**config.mk**
```make
export PLATFORM = ihp-sg13g2
export DESIGN_NAME = hex_display_scan
export DESIGN_NICKNAME = d
export VERILOG_FILES = /design/src/rtl/hex_display_scan.sv
export SDC_FILE = /design/constraint.sdc
export NUM_CORES = 1
export LEC_CHECK = 0
export ABC_AREA = 1
export BUFFER_PORTS_ARGS = -buffer_cell sg13g2_buf_4
export CELL_PAD_IN_SITES_DETAIL_PLACEMENT = 0
export CELL_PAD_IN_SITES_GLOBAL_PLACEMENT = 2
export CORE_ASPECT_RATIO = 0.75
export CORE_UTILIZATION = 37
export DETAILED_ROUTE_END_ITERATION = 8
export PLACE_DENSITY_LB_ADDON = 0.15
export SETUP_SLACK_MARGIN = 0.02
export SYNTH_ARGS = -nofsm -noshare
export SYNTH_HDL_FRONTEND = slang
export SYNTH_SLANG_ARGS = --single-unit
```
**constraint.sdc**
```tcl
create_clock -name clk -period 2.7 [get_ports clk]
set_input_delay 0.54 -clock clk [delete_from_list [all_inputs] [get_ports clk]]
set_output_delay 0.54 -clock clk [all_outputs]
set_load 0.02 [all_outputs]
```
**src/rtl/hex_display_scan.sv**
```systemverilog
// hex_display_scan
//   Multiplexed hex 7-segment driver. It scans DIGITS hex digits onto one
//   shared segment bus, with a slot period of DIV clocks per digit. Inputs
//   are captured once per frame into shadow registers so a frame is never
//   torn. It also provides per-digit decimal points, leading-zero blanking,
//   16-level PWM brightness and a frame-start strobe.
//
// Ports
//   clk       clock
//   rst       asynchronous reset, active-high
//   data      4*DIGITS  nibble i shows on digit i (digit 0 rightmost, anode[0])
//   dp        DIGITS    decimal point request per digit
//   blank_lz  1         blank leading zero digits (digit 0 never blanked)
//   bright    4         brightness, 0 = 1/16 duty .. 15 = full slot
//   anode     DIGITS    digit enables, polarity set by AN_ACTIVE_LOW
//   seg       8         {dp,g,f,e,d,c,b,a}, polarity set by SEG_ACTIVE_LOW
//   frame     1         one-cycle pulse with the first output of a new snapshot

module hex_display_scan #(
    parameter int DIGITS         = 4,
    parameter int DIV            = 50000,
    parameter int SEG_ACTIVE_LOW = 1,
    parameter int AN_ACTIVE_LOW  = 1
) (
    input  logic                  clk,
    input  logic                  rst,
    input  logic [4*DIGITS-1:0]   data,
    input  logic [DIGITS-1:0]     dp,
    input  logic                  blank_lz,
    input  logic [3:0]            bright,
    output logic [DIGITS-1:0]     anode,
    output logic [7:0]            seg,
    output logic                  frame
);

    localparam int CW = $clog2(DIV);
    localparam int IW = (DIGITS > 1) ? $clog2(DIGITS) : 1;
    localparam int PW = CW + 5;

    localparam logic [CW-1:0]     CNT_LAST = CW'(DIV - 1);
    localparam logic [IW-1:0]     IDX_LAST = IW'(DIGITS - 1);
    localparam logic [DIGITS-1:0] AN_OFF   = (AN_ACTIVE_LOW != 0) ? '1 : '0;
    localparam logic [7:0]        SEG_OFF  = (SEG_ACTIVE_LOW != 0) ? '1 : '0;

    logic [CW-1:0]       cnt;
    logic [IW-1:0]       idx;
    logic [4*DIGITS-1:0] sh_data;
    logic [DIGITS-1:0]   sh_dp;
    logic                sh_blz;
    logic [3:0]          sh_bright;

    logic                load_en;
    logic [4*DIGITS-1:0] v_data;
    logic [DIGITS-1:0]   v_dp;
    logic                v_blz;
    logic [3:0]          v_bright;
    logic [3:0]          nibble;
    logic                dp_bit;
    logic                nz_above;
    logic                blanked;
    logic                lit;
    logic                active;
    logic [DIGITS-1:0]   onehot;
    logic [PW-1:0]       pwm_lhs;
    logic [PW-1:0]       pwm_rhs;
    logic [DIGITS-1:0]   anode_nxt;
    logic [7:0]          seg_nxt;

    function automatic logic [6:0] glyph(input logic [3:0] v);
        case (v)
            4'h0: glyph = 7'h3F;
            4'h1: glyph = 7'h06;
            4'h2: glyph = 7'h5B;
            4'h3: glyph = 7'h4F;
            4'h4: glyph = 7'h66;
            4'h5: glyph = 7'h6D;
            4'h6: glyph = 7'h7D;
            4'h7: glyph = 7'h07;
            4'h8: glyph = 7'h7F;
            4'h9: glyph = 7'h6F;
            4'hA: glyph = 7'h77;
            4'hB: glyph = 7'h7C;
            4'hC: glyph = 7'h39;
            4'hD: glyph = 7'h5E;
            4'hE: glyph = 7'h79;
            default: glyph = 7'h71;
        endcase
    endfunction

    // Prescaler and digit index
    always_ff @(posedge clk or posedge rst) begin
        if (rst) begin
            cnt <= '0;
            idx <= '0;
        end else if (cnt == CNT_LAST) begin
            cnt <= '0;
            if (idx == IDX_LAST)
                idx <= '0;
            else
                idx <= idx + IW'(1);
        end else begin
            cnt <= cnt + CW'(1);
        end
    end

    // Frame snapshot
    always_ff @(posedge clk or posedge rst) begin
        if (rst) begin
            sh_data   <= '0;
            sh_dp     <= '0;
            sh_blz    <= 1'b0;
            sh_bright <= '0;
        end else if (load_en) begin
            sh_data   <= data;
            sh_dp     <= dp;
            sh_blz    <= blank_lz;
            sh_bright <= bright;
        end
    end

    always_comb begin
        load_en = (cnt == '0) && (idx == '0);

        // On the load cycle the registered output is computed from the values
        // being captured, so the frame pulse coincides with new data on the pins.
        v_data   = load_en ? data     : sh_data;
        v_dp     = load_en ? dp       : sh_dp;
        v_blz    = load_en ? blank_lz : sh_blz;
        v_bright = load_en ? bright   : sh_bright;

        nibble   = '0;
        dp_bit   = 1'b0;
        nz_above = 1'b0;
        onehot   = '0;
        for (int unsigned j = 0; j < DIGITS; j++) begin
            if (IW'(j) == idx) begin
                nibble    = v_data[4*j +: 4];
                dp_bit    = v_dp[j];
                onehot[j] = 1'b1;
            end
            if ((IW'(j) >= idx) && (v_data[4*j +: 4] != 4'h0))
                nz_above = 1'b1;
        end

        blanked = v_blz && (idx != '0) && !nz_above;

        // Duty: lit while cnt*16 < (bright+1)*DIV, evaluated without truncation.
        pwm_lhs = PW'({cnt, 4'h0});
        pwm_rhs = PW'({1'b0, v_bright} + 5'd1) * PW'(DIV);
        lit     = pwm_lhs < pwm_rhs;

        active    = lit && !blanked;
        anode_nxt = (active ? onehot : '0) ^ AN_OFF;
        seg_nxt   = (active ? {dp_bit, glyph(nibble)} : 8'h00) ^ SEG_OFF;
    end

    // Registered pin drivers
    always_ff @(posedge clk or posedge rst) begin
        if (rst) begin
            anode <= AN_OFF;
            seg   <= SEG_OFF;
            frame <= 1'b0;
        end else begin
            anode <= anode_nxt;
            seg   <= seg_nxt;
            frame <= load_en;
        end
    end

endmodule
```
==> summary.json, run 1 <==
{
  "hold_path": {
    "timing.hold.worst_path_depth": 1,
    "worst_hold_startpoint": "cnt[0]",
    "min-delay-path-class": "register to register",
    "hold_path_end": "cnt[0]"
  },
  "worst_setup_path": {
    "worst_r2r_endpoint": "seg[4]",
    "critical_path.startpoint": "idx[0]",
    "worst_path_most_repeated_cell": "sg13g2_nand2_2",
    "max_stage_delay_ns": 0.22,
    "worstSetupEndpointType": "register",
    "critPathArrivalTime_ns": 2.45,
    "cp.required_ns": 2.76,
    "crit-reg2reg-launch": "idx[0]",
    "worst-r2r-cell-count": 28,
    "cp_max_fo": 8,
    "startpoint_type": "register",
    "cp_slowest_cell": "sg13g2_dfrbpq_1",
    "setup.reg_to_reg.worst_slack_ns": 0.31,
    "crit_type": "register to register"
  },
  "cells_and_area": {
    "post_route_cells_drive_above_1_share_pct": 19.1,
    "insertedDiodeCount": 0,
    "fillCellCount": 968,
    "stdcell_count": 519,
    "area_delta_synth_final_pct": 17.3,
    "nNetsFinal": 548
  },
  "clock_tree": {
    "clk_latency_ns": 0.18,
    "cts-hold-fix-buffers": 0,
    "register_clock_pin_slew_on_the_reported_worst_setup_and_hold_paths_ns": 0.03,
    "cts.htree.levels": 3,
    "cts_num_sinks": 56,
    "ctsRootBufferMaster": "sg13g2_buf_8",
    "tritoncts": "built",
    "cts-root-to-sink-buffers": 2,
    "tritoncts.num_buffers": 9
  },
  "place": {
    "dp_hpwl_um": 9780,
    "gp_routability_congestion": 0.473,
    "number_of_input_and_output_port_buffers_inserted": 39,
    "place_ws_ns": 0.229,
    "place_inst": 499
  },
  "power_and_ir_drop": {
    "totalPowerFinal_w": 0.00175,
    "pwr-share-comb_pct": 10.2,
    "power_switching_share_pct": 17.1,
    "power.internal_w": 0.00145,
    "leakage_power_nw": 564,
    "sequentialPowerShare_pct": 64.6,
    "switchingPower_w": 0.000298,
    "worst_ir_drop_vdd_mv": 2.99,
    "power_density_nw_per_um2": 249,
    "power.share.clock_pct": 25.2
  },
  "yosys": {
    "syn_area_per_cell_um2": 13.8,
    "ranking_of_synthesized_cells_by_instance_count": "73 x sg13g2_inv_1, 61 x sg13g2_nand2_1, 56 x sg13g2_dfrbpq_1, 56 x sg13g2_nor2_1, 27 x sg13g2_o21ai_1",
    "synth_largest_type_area_fraction_pct": 45.8,
    "yosys.cell_types.count": 28,
    "synth.largest_area_cell": "sg13g2_dfrbpq_1",
    "postSynthCellCount": 435,
    "synth-main-ff-cell": "sg13g2_dfrbpq_1",
    "yosys-top-cells-area": "sg13g2_dfrbpq_1 46%, sg13g2_nand2_1 7.4%, sg13g2_nor2_1 6.8%",
    "ys_ff_latch": 56,
    "yosysWarnings": 1,
    "yosysMostFrequentCell": "sg13g2_inv_1",
    "sequential_fraction_of_the_synthesis_area_pct": 45.8,
    "net_count_after_synthesis": 462,
    "synth.cell_area_um2": 5990
  },
  "die": {
    "total_die_area_um2": 26400,
    "die-width_um": 182,
    "chipHeight_um": 145,
    "floorplan.rows": 28,
    "io_pins": 40,
    "num_tap_cells": 0,
    "effective_utilization_at_floorplan_pct": 38.7,
    "floorplan.core_area_um2": 15500
  },
  "sta": {
    "rsz0062_at_grt": "no",
    "fin_crit_sh_pct": 88.5,
    "finalClockSkew_ns": 0.00292,
    "finalSetupTns_ns": 0,
    "max_clock_freq_mhz": 418,
    "finalCriticalPeriod_ns": 2.39,
    "setup_viol": 0,
    "fin_worst_hold_slack_ns": 0.280,
    "timing.slew.headroom_pct": 87.0,
    "transition_time_of_the_tightest_slew_check_pin_ns": 0.325,
    "timing_max_transition_violations_final": 0,
    "timing.final.hold_violations": 0,
    "timing.final.ws_setup_ns": 0.310,
    "fanout_violations": 0
  },
  "status": {
    "status": "complete, no violations"
  },
  "global_route": {
    "first_global_vias": 3085,
    "all_layer_gr_usage_pct": 6.17,
    "grt_pass1_wl_um": 18800,
    "antenna_found_initial": 0,
    "grt_max_degree": 9,
    "globalRouteOverflowTotal": 0
  },
  "routing": {
    "drc": 0,
    "via_per_inst": 5.57,
    "route.vias.total": 2892,
    "drt_wl_total_um": 11800,
    "drt-pass1-iter-count": 4,
    "drt_iter0_drc": 170,
    "route.antenna.remaining_nets": 0,
    "post_drt_wl_per_cell_um": 22.8
  },
  "job": {
    "max_capacitance_violation_count": 0
  }
}
-- cell families (layout without fill, tap and decap cells) --
logic type	after synthesis	in the layout	share of synthesized area [%]
AOI/OAI and AO/OA	59	59	9.65
xor gates and xnor gates	10	10	2.42
buffers and inverters	82	166	8.63
DFF	56	56	45.8
muxes	3	3	0.908
and+or+nand+nor	225	225	32.6
-- state kept, by name, indices dropped and copies added (netlist names) --
name	count
cnt	16
idx	2
anode	4
sh_data	16
frame	1
seg	8
sh_dp	4
sh_blz	1
sh_bright	4
-- worst max-delay path, delay by kind of cell (launching register included) --
family / cells / cell delay (ns)
and+or+nand+nor: 24 / 1.61
buffers and inverters: 4 / 0.44
DFF: 1 / 0.22
-- placed cells by master (no fill, tap or decap) --
cell	synthesis	routed
sg13g2_nand2b_2	1	1
sg13g2_a221oi_1	1	1
sg13g2_nor4_1	5	2
sg13g2_nor2b_1	7	7
sg13g2_inv_1	73	73
sg13g2_buf_4	4	40
sg13g2_buf_2	1	1
sg13g2_nor3_2	1	1
sg13g2_and2_1	1	1
sg13g2_nor4_2	0	3
sg13g2_buf_8	1	9
sg13g2_a21oi_1	16	16
sg13g2_nand4_1	7	7
sg13g2_nand2_1	61	61
sg13g2_a22oi_1	12	12
sg13g2_nor2b_2	12	12
sg13g2_nor2_1	56	56
sg13g2_nor3_1	7	7
sg13g2_nand2b_1	25	25
sg13g2_nand3_1	16	16
sg13g2_nor2_2	6	6
sg13g2_inv_4	2	2
sg13g2_dfrbpq_1	56	56
sg13g2_nand2_2	20	20
sg13g2_o21ai_1	27	27
sg13g2_xnor2_1	10	10
sg13g2_inv_2	1	1
sg13g2_mux2_1	3	3
sg13g2_buf_1	0	40
sg13g2_a21oi_2	3	3
-- what timing repair did --
item	4_1_cts	5_1_grt
setup buffers	0	11
setup endpoints to repair	0	8
resized for setup	0	4
-- how the worst max path moves through the flow --
stage                     endpoint  cells after the start  slack, ns
final                       seg[4]                     28       0.31
after global routing        seg[1]                     16       0.03
after CTS                   seg[4]                     20       0.21
after detailed placement    seg[5]                     20       0.23
after global placement      seg[0]                     25       0.18
after floorplan           anode[2]                     24       0.66
-- per-stage QoR --
step | utilization, % | instance area, µm²
floorplan | - | 5990
global placement | 43.2 | 6700
detailed placement | 43.2 | 6700
CTS | 44.6 | 6910
global route | 45.4 | 7030
finish | 45.4 | 7030
-- routing by layer --
layer,GRT usage (%),up-vias,wire [µm]
Metal1,-,1585,-
Metal2,12.2,1280,5080
Metal3,12.4,27,6640
Metal4,0,0,95
Metal5,0,-,0
-- final cells by class --
type                            count  area, µm²  share of cell area, %
Multi-Input combinational cell    297       2770                   39.3
Sequential cell                    56       2740                   39.0
Timing Repair Buffer               81        880                   12.5
Inverter                           76        426                   6.07
Clock buffer                        9        212                   3.02
-- power by group through the flow --
stage / registers (W) / logic [W] / clock network, W
detailed placement: 0.00114 / 0.000176 / 0
floorplan: 0.00114 / 0.000109 / 0
global placement: 0.00114 / 0.000177 / 0
global route: 0.00113 / 0.000199 / 0.000478
CTS: 0.00113 / 0.000177 / 0.000449
finish: 0.00113 / 0.000179 / 0.000441
Note: power is estimated with default switching activity, not from simulation.
==> run 2: changes to the inputs <==
--- a/config.mk
+++ b/config.mk
@@ -9,10 +9,11 @@
 export BUFFER_PORTS_ARGS = -buffer_cell sg13g2_buf_4
 export CELL_PAD_IN_SITES_DETAIL_PLACEMENT = 0
 export CELL_PAD_IN_SITES_GLOBAL_PLACEMENT = 2
-export CORE_ASPECT_RATIO = 0.75
+export CORE_ASPECT_RATIO = 1.4
 export CORE_UTILIZATION = 37
 export DETAILED_ROUTE_END_ITERATION = 8
 export PLACE_DENSITY_LB_ADDON = 0.15
+export REMOVE_ABC_BUFFERS = 1
 export SETUP_SLACK_MARGIN = 0.02
 export SYNTH_ARGS = -nofsm -noshare
 export SYNTH_HDL_FRONTEND = slang
==> run 2 against run 1 <==
Against the previous run:
- global-route usage up 0.21 points
- via count fell by 1.1%
- power down 0.42%
- maximum frequency decreased by 1.4%
- combinational power decreased by 2%
- die area up 0.13%
- sequential share of layout area is 0.45 points higher
- largest power group unchanged
- highest routed layer unchanged
==> summary.json, run 2 (synthesized netlist as in run 1, its figures left out) <==
{
  "status": {
    "status": "complete, no violations"
  },
  "routing": {
    "route.vias.total": 2859,
    "via_per_inst": 5.66,
    "drt-pass1-iter-count": 4,
    "drc": 0,
    "drt_wl_total_um": 11700,
    "drt_iter0_drc": 136,
    "post_drt_wl_per_cell_um": 23.2,
    "route.antenna.remaining_nets": 0
  },
  "worst_setup_path": {
    "worstSetupEndpointType": "register",
    "critPathArrivalTime_ns": 2.47,
    "startpoint_type": "register",
    "crit_type": "register to register",
    "cp_max_fo": 7,
    "cp.required_ns": 2.75
  },
  "cells_and_area": {
    "fillCellCount": 1010,
    "nNetsFinal": 534,
    "area_delta_synth_final_pct": 15.9,
    "insertedDiodeCount": 0,
    "final_core_occ_pct": 44.0,
    "post_route_cells_drive_above_1_share_pct": 20.0,
    "layout.cells.most_common": "sg13g2_inv_1",
    "stdcell_count": 505,
    "layout_common_cells": "73 x sg13g2_inv_1, 59 x sg13g2_nand2_1, 56 x sg13g2_nor2_1, 56 x sg13g2_dfrbpq_1, 39 x sg13g2_buf_4",
    "multi_input_area_um2": 2760,
    "reg_top3": "cnt x16, sh_data x16, seg x8",
    "finish.instance_area_um2": 6950,
    "layout.area.seq_um2": 2740
  },
  "global_route": {
    "all_layer_gr_usage_pct": 6.38,
    "first_global_vias": 2896,
    "antenna_found_initial": 0,
    "globalRouteOverflowTotal": 0,
    "grt_max_degree": 9,
    "grt_pass1_wl_um": 18500
  },
  "sta": {
    "fin_crit_sh_pct": 89.7,
    "timing.final.hold_violations": 0,
    "max_clock_freq_mhz": 413,
    "finalSetupTns_ns": 0,
    "fanout_violations": 0,
    "timing_max_transition_violations_final": 0,
    "timing.slew.headroom_pct": 87.5,
    "finalCriticalPeriod_ns": 2.42,
    "rsz0062_at_grt": "no",
    "setup_viol": 0,
    "transition_time_of_the_tightest_slew_check_pin_ns": 0.314,
    "timing.final.ws_setup_ns": 0.277,
    "finalClockSkew_ns": 0.00418
  },
  "die": {
    "io_pins": 40,
    "chipHeight_um": 186,
    "floorplan.core_area_um2": 15800,
    "die-width_um": 143,
    "total_die_area_um2": 26500,
    "effective_utilization_at_floorplan_pct": 38.0,
    "floorplan.rows": 39,
    "num_tap_cells": 0
  },
  "power_and_ir_drop": {
    "leakage_power_nw": 583,
    "worst_ir_drop_vdd_mv": 8.25,
    "power_density_nw_per_um2": 251
  },
  "place": {
    "number_of_input_and_output_port_buffers_inserted": 39,
    "placed_area_um2": 6650,
    "place_ws_ns": 0.203,
    "dp_hpwl_um": 9730,
    "place_inst": 490,
    "gp_routability_congestion": 0.437
  },
  "clock_tree": {
    "cts-hold-fix-buffers": 0,
    "register_clock_pin_slew_on_the_reported_worst_setup_and_hold_paths_ns": 0.03,
    "clk_latency_ns": 0.18,
    "tritoncts": "built",
    "cts-root-to-sink-buffers": 2,
    "tritoncts.num_buffers": 9,
    "cts.htree.levels": 3,
    "ctsRootBufferMaster": "sg13g2_buf_8",
    "cts_num_sinks": 56
  },
  "job": {
    "max_capacitance_violation_count": 0
  },
  "hold_path": {
    "min-delay-path-class": "register to register"
  }
}
## run 2: path summary, 6_finish.rpt
kind,cells past startpoint,slack (ns),from,endpoint
setup / recovery,27,0.28,cnt[4],seg[7]
hold / removal,1,0.28,cnt[0],cnt[0]
setup reg to reg,27,0.28,cnt[4],seg[7]
hold reg to reg,1,0.28,cnt[0],cnt[0]
max in group asynchronous,4,1.46,rst,anode[2]
min in group asynchronous,2,0.70,rst,cnt[12]
## run 2: routing by layer
layer / up-vias / track usage, % / routed length (µm)
Metal5: - / 0 / 0
Metal4: 0 / 0 / 146
Metal3: 25 / 8.83 / 4460
Metal2: 1280 / 17.6 / 7100
Metal1: 1554 / - / -
## run 2: worst max-delay path: stages, from the launching register on
cell and delay (ns):
sg13g2_dfrbpq_1 0.21, sg13g2_nor2_1 0.11, sg13g2_nand2_1 0.08, sg13g2_nor2b_2 0.12, sg13g2_nand3_1 0.12, sg13g2_buf_1 0.14, sg13g2_nand2_1 0.06, sg13g2_nand2_2 0.14
sg13g2_nand3_1 0.14, sg13g2_nand2_1 0.10, sg13g2_nand2_2 0.05, sg13g2_nand2_2 0.08, sg13g2_nand2_2 0.05, sg13g2_nand2_2 0.07, sg13g2_nor2_2 0.08, sg13g2_nand2_2 0.07
sg13g2_nand2_1 0.05, sg13g2_nand2_1 0.05, sg13g2_nand2_1 0.04, sg13g2_nand2_1 0.06, sg13g2_nand2_2 0.04, sg13g2_nand2_2 0.05, sg13g2_nand2_2 0.03, sg13g2_nand2_2 0.04
sg13g2_nand2_2 0.03, sg13g2_nand2_2 0.09, sg13g2_buf_8 0.11, sg13g2_nor2b_1 0.07
## run 2: power by group
part | total [W] | switching, W | internal [W]
logic | 0.000175 | 0.0000981 | 0.0000766
clock network | 0.000437 | 0.000192 | 0.000245
registers | 0.00113 | 0.00000385 | 0.00112
## run 2: area by class of cell
type,instances,area share (%)
clock buffer,9,3.06
multi-input combinational,297,39.7
inverter,76,6.14
sequential,56,39.5
timing repair buffer,67,11.6
## run 2: what timing repair did
action                     CTS  global route
setup buffers                0             6
resized for setup            0             4
setup endpoints to repair    0             8
## run 2: per-stage QoR
step           hold WS [ns]  power, W
3_3_place_gp          0.259   0.00131
2_1_floorplan         0.248   0.00125
4_1_cts               0.276   0.00175
5_1_grt               0.292   0.00180
3_5_place_dp          0.267   0.00131
6_report              0.277   0.00174
==> run 3: changes to the inputs <==
--- a/config.mk
+++ b/config.mk
@@ -6,12 +6,13 @@
 export NUM_CORES = 1
 export LEC_CHECK = 0
 export ABC_AREA = 1
-export BUFFER_PORTS_ARGS = -buffer_cell sg13g2_buf_4
+export CAP_MARGIN = 25
 export CELL_PAD_IN_SITES_DETAIL_PLACEMENT = 0
 export CELL_PAD_IN_SITES_GLOBAL_PLACEMENT = 2
 export CORE_ASPECT_RATIO = 1.4
-export CORE_UTILIZATION = 37
+export CORE_UTILIZATION = 40
 export DETAILED_ROUTE_END_ITERATION = 8
+export DONT_BUFFER_PORTS = 1
 export PLACE_DENSITY_LB_ADDON = 0.15
 export REMOVE_ABC_BUFFERS = 1
 export SETUP_SLACK_MARGIN = 0.02
==> run 3 against run 2 <==
Against the previous run:
- combinational power fell by 19%
- final cell count fell by 6.5%
- cell area fell by 8.2%
- setup slack got worse by 0.020 ns
- sequential power barely moved
- clock skew rose by 0.00071 ns
- wire length fell by 7.2%
- power fell by 2.3%
- sequential cell count did not move
- maximum frequency fell by 0.83%
- critical endpoint is now seg[1]
- largest power group unchanged
==> summary.json, run 3 (synthesized netlist as in run 1, its figures left out) <==
{
  "worst_setup_path": {
    "cp_max_fo": 8,
    "worstSetupEndpointType": "register",
    "critical_path.startpoint": "cnt[4]",
    "crit-reg2reg-launch": "cnt[4]",
    "startpoint_type": "register",
    "cp.required_ns": 2.75,
    "cp_slowest_cell": "sg13g2_dfrbpq_1",
    "crit_chain": "nor2_1 > nand2_1 > nor2b_2 > nand3_1 > buf_2 > buf_1 > buf_1 > buf_1 > o21ai_1 > inv_1 > a22oi_1 > and2_1 > inv_1 > nor2_1 > inv_1 > a21oi_1 > o21ai_1 > o21ai_1 > nor2b_2",
    "path_buf_inv": 7,
    "timing.critical_path.max_delay_family": "simple AND/OR/NAND/NOR gates",
    "stages_on_the_worst_setup_path": 19,
    "crit_type": "register to register",
    "worst-r2r-cell-count": 19,
    "max_stage_delay_ns": 0.20,
    "critPathArrivalTime_ns": 2.50
  },
  "global_route": {
    "grt_pass1_wl_um": 17400,
    "first_global_vias": 2730,
    "antenna_found_initial": 0,
    "globalRouteOverflowTotal": 0,
    "all_layer_gr_usage_pct": 6.45,
    "grt_max_degree": 9
  },
  "job": {
    "max_capacitance_violation_count": 0
  },
  "clock_tree": {
    "ctsRootBufferMaster": "sg13g2_buf_8",
    "clk_latency_ns": 0.18,
    "cts-hold-fix-buffers": 0,
    "cts.htree.levels": 3,
    "tritoncts": "built",
    "cts_num_sinks": 56,
    "register_clock_pin_slew_on_the_reported_worst_setup_and_hold_paths_ns": 0.03,
    "tritoncts.num_buffers": 9,
    "cts-root-to-sink-buffers": 2
  },
  "power_and_ir_drop": {
    "power_density_nw_per_um2": 267,
    "totalPowerFinal_w": 0.00170,
    "worst_ir_drop_vdd_mv": 3.72,
    "leakage_power_nw": 518
  },
  "routing": {
    "post_drt_wl_per_cell_um": 23.0,
    "route.vias.total": 2646,
    "drt-pass1-iter-count": 4,
    "via_per_inst": 5.61,
    "drc": 0,
    "drt_iter0_drc": 122,
    "route.antenna.remaining_nets": 0,
    "drt_wl_total_um": 10900
  },
  "hold_path": {
    "min-delay-path-class": "register to register",
    "timing.hold.worst_path_depth": 1,
    "worst_hold_startpoint": "cnt[0]"
  },
  "place": {
    "gp_routability_congestion": 0.472,
    "place_inst": 458,
    "number_of_input_and_output_port_buffers_inserted": 0,
    "dp_hpwl_um": 9230
  },
  "die": {
    "effective_utilization_at_floorplan_pct": 41.7,
    "num_tap_cells": 0,
    "io_pins": 40,
    "chipHeight_um": 180,
    "floorplan.core_area_um2": 14400,
    "total_die_area_um2": 24900,
    "floorplan.rows": 37,
    "die-width_um": 138
  },
  "sta": {
    "timing.slew.headroom_pct": 88.3,
    "timing.final.hold_violations": 0,
    "fanout_violations": 0,
    "setup_viol": 0,
    "fin_crit_sh_pct": 90.5,
    "max_clock_freq_mhz": 409,
    "rsz0062_at_grt": "no",
    "finalCriticalPeriod_ns": 2.44,
    "transition_time_of_the_tightest_slew_check_pin_ns": 0.294,
    "timing_max_transition_violations_final": 0,
    "finalClockSkew_ns": 0.00489
  },
  "cells_and_area": {
    "stdcell_count": 472,
    "layout.cells.most_common": "sg13g2_inv_1",
    "fillCellCount": 943,
    "layout_common_cells": "73 x sg13g2_inv_1, 61 x sg13g2_nand2_1, 56 x sg13g2_nor2_1, 56 x sg13g2_dfrbpq_1, 31 x sg13g2_buf_1",
    "post_route_cells_drive_above_1_share_pct": 12.5,
    "area_delta_synth_final_pct": 6.42,
    "nNetsFinal": 501,
    "insertedDiodeCount": 0,
    "reg_top3": "cnt x16, sh_data x16, seg x8"
  },
  "status": {
    "status": "complete, no violations"
  }
}
## run 3: stage by stage
stage | worst slack (ns) | area (µm²) | setup TNS, ns | util [%] | hold slack (ns)
global route | 0.0278 | 6380 | 0 | 44.4 | 0.313
detailed placement | 0.181 | 6120 | 0 | 42.6 | 0.268
global placement | 0.189 | 6120 | 0 | 42.6 | 0.266
finish | 0.257 | 6380 | 0 | 44.4 | 0.276
CTS | 0.163 | 6330 | 0 | 44.1 | 0.280
floorplan | -0.347 | 5900 | -4.10 | - | 0.248
## run 3: worst paths after layout
kind                                     end  slack (ns)
worst max register to register        seg[1]        0.26
min in group asynchronous        sh_data[11]        0.62
worst max-delay path                  seg[1]        0.26
worst min-delay path                  cnt[0]        0.28
max in group asynchronous       sh_bright[2]        1.42
worst min register to register        cnt[0]        0.28
## run 3: cell type report
| class | count | area [µm²] | area share, % |
|---|---|---|---|
| repair buffers | 34 | 252 | 3.95 |
| multi-input cells | 297 | 2740 | 43.0 |
| flip-flops and latches | 56 | 2740 | 43.0 |
| clock buffers | 9 | 212 | 3.33 |
| inverters | 76 | 426 | 6.69 |
## run 3: power breakdown
group          total (W)  internal [W]  switching, W
Sequential       0.00113       0.00112    0.00000403
Combinational   0.000141     0.0000506     0.0000903
Clock           0.000431      0.000245      0.000185
Total            0.00170       0.00142      0.000280
## run 3: timing repair
action,CTS,global route
resized for setup,0,1
setup buffers,0,5
setup endpoints to repair,0,12
## run 3: layer usage
| metal | vias up | GRT usage (%) | wire [µm] |
|---|---|---|---|
| Metal2 | 1127 | 19.6 | 6900 |
| Metal1 | 1502 | - | - |
| Metal4 | 0 | 0 | 167 |
| Metal5 | - | 0 | 0 |
| Metal3 | 17 | 7.94 | 3800 |
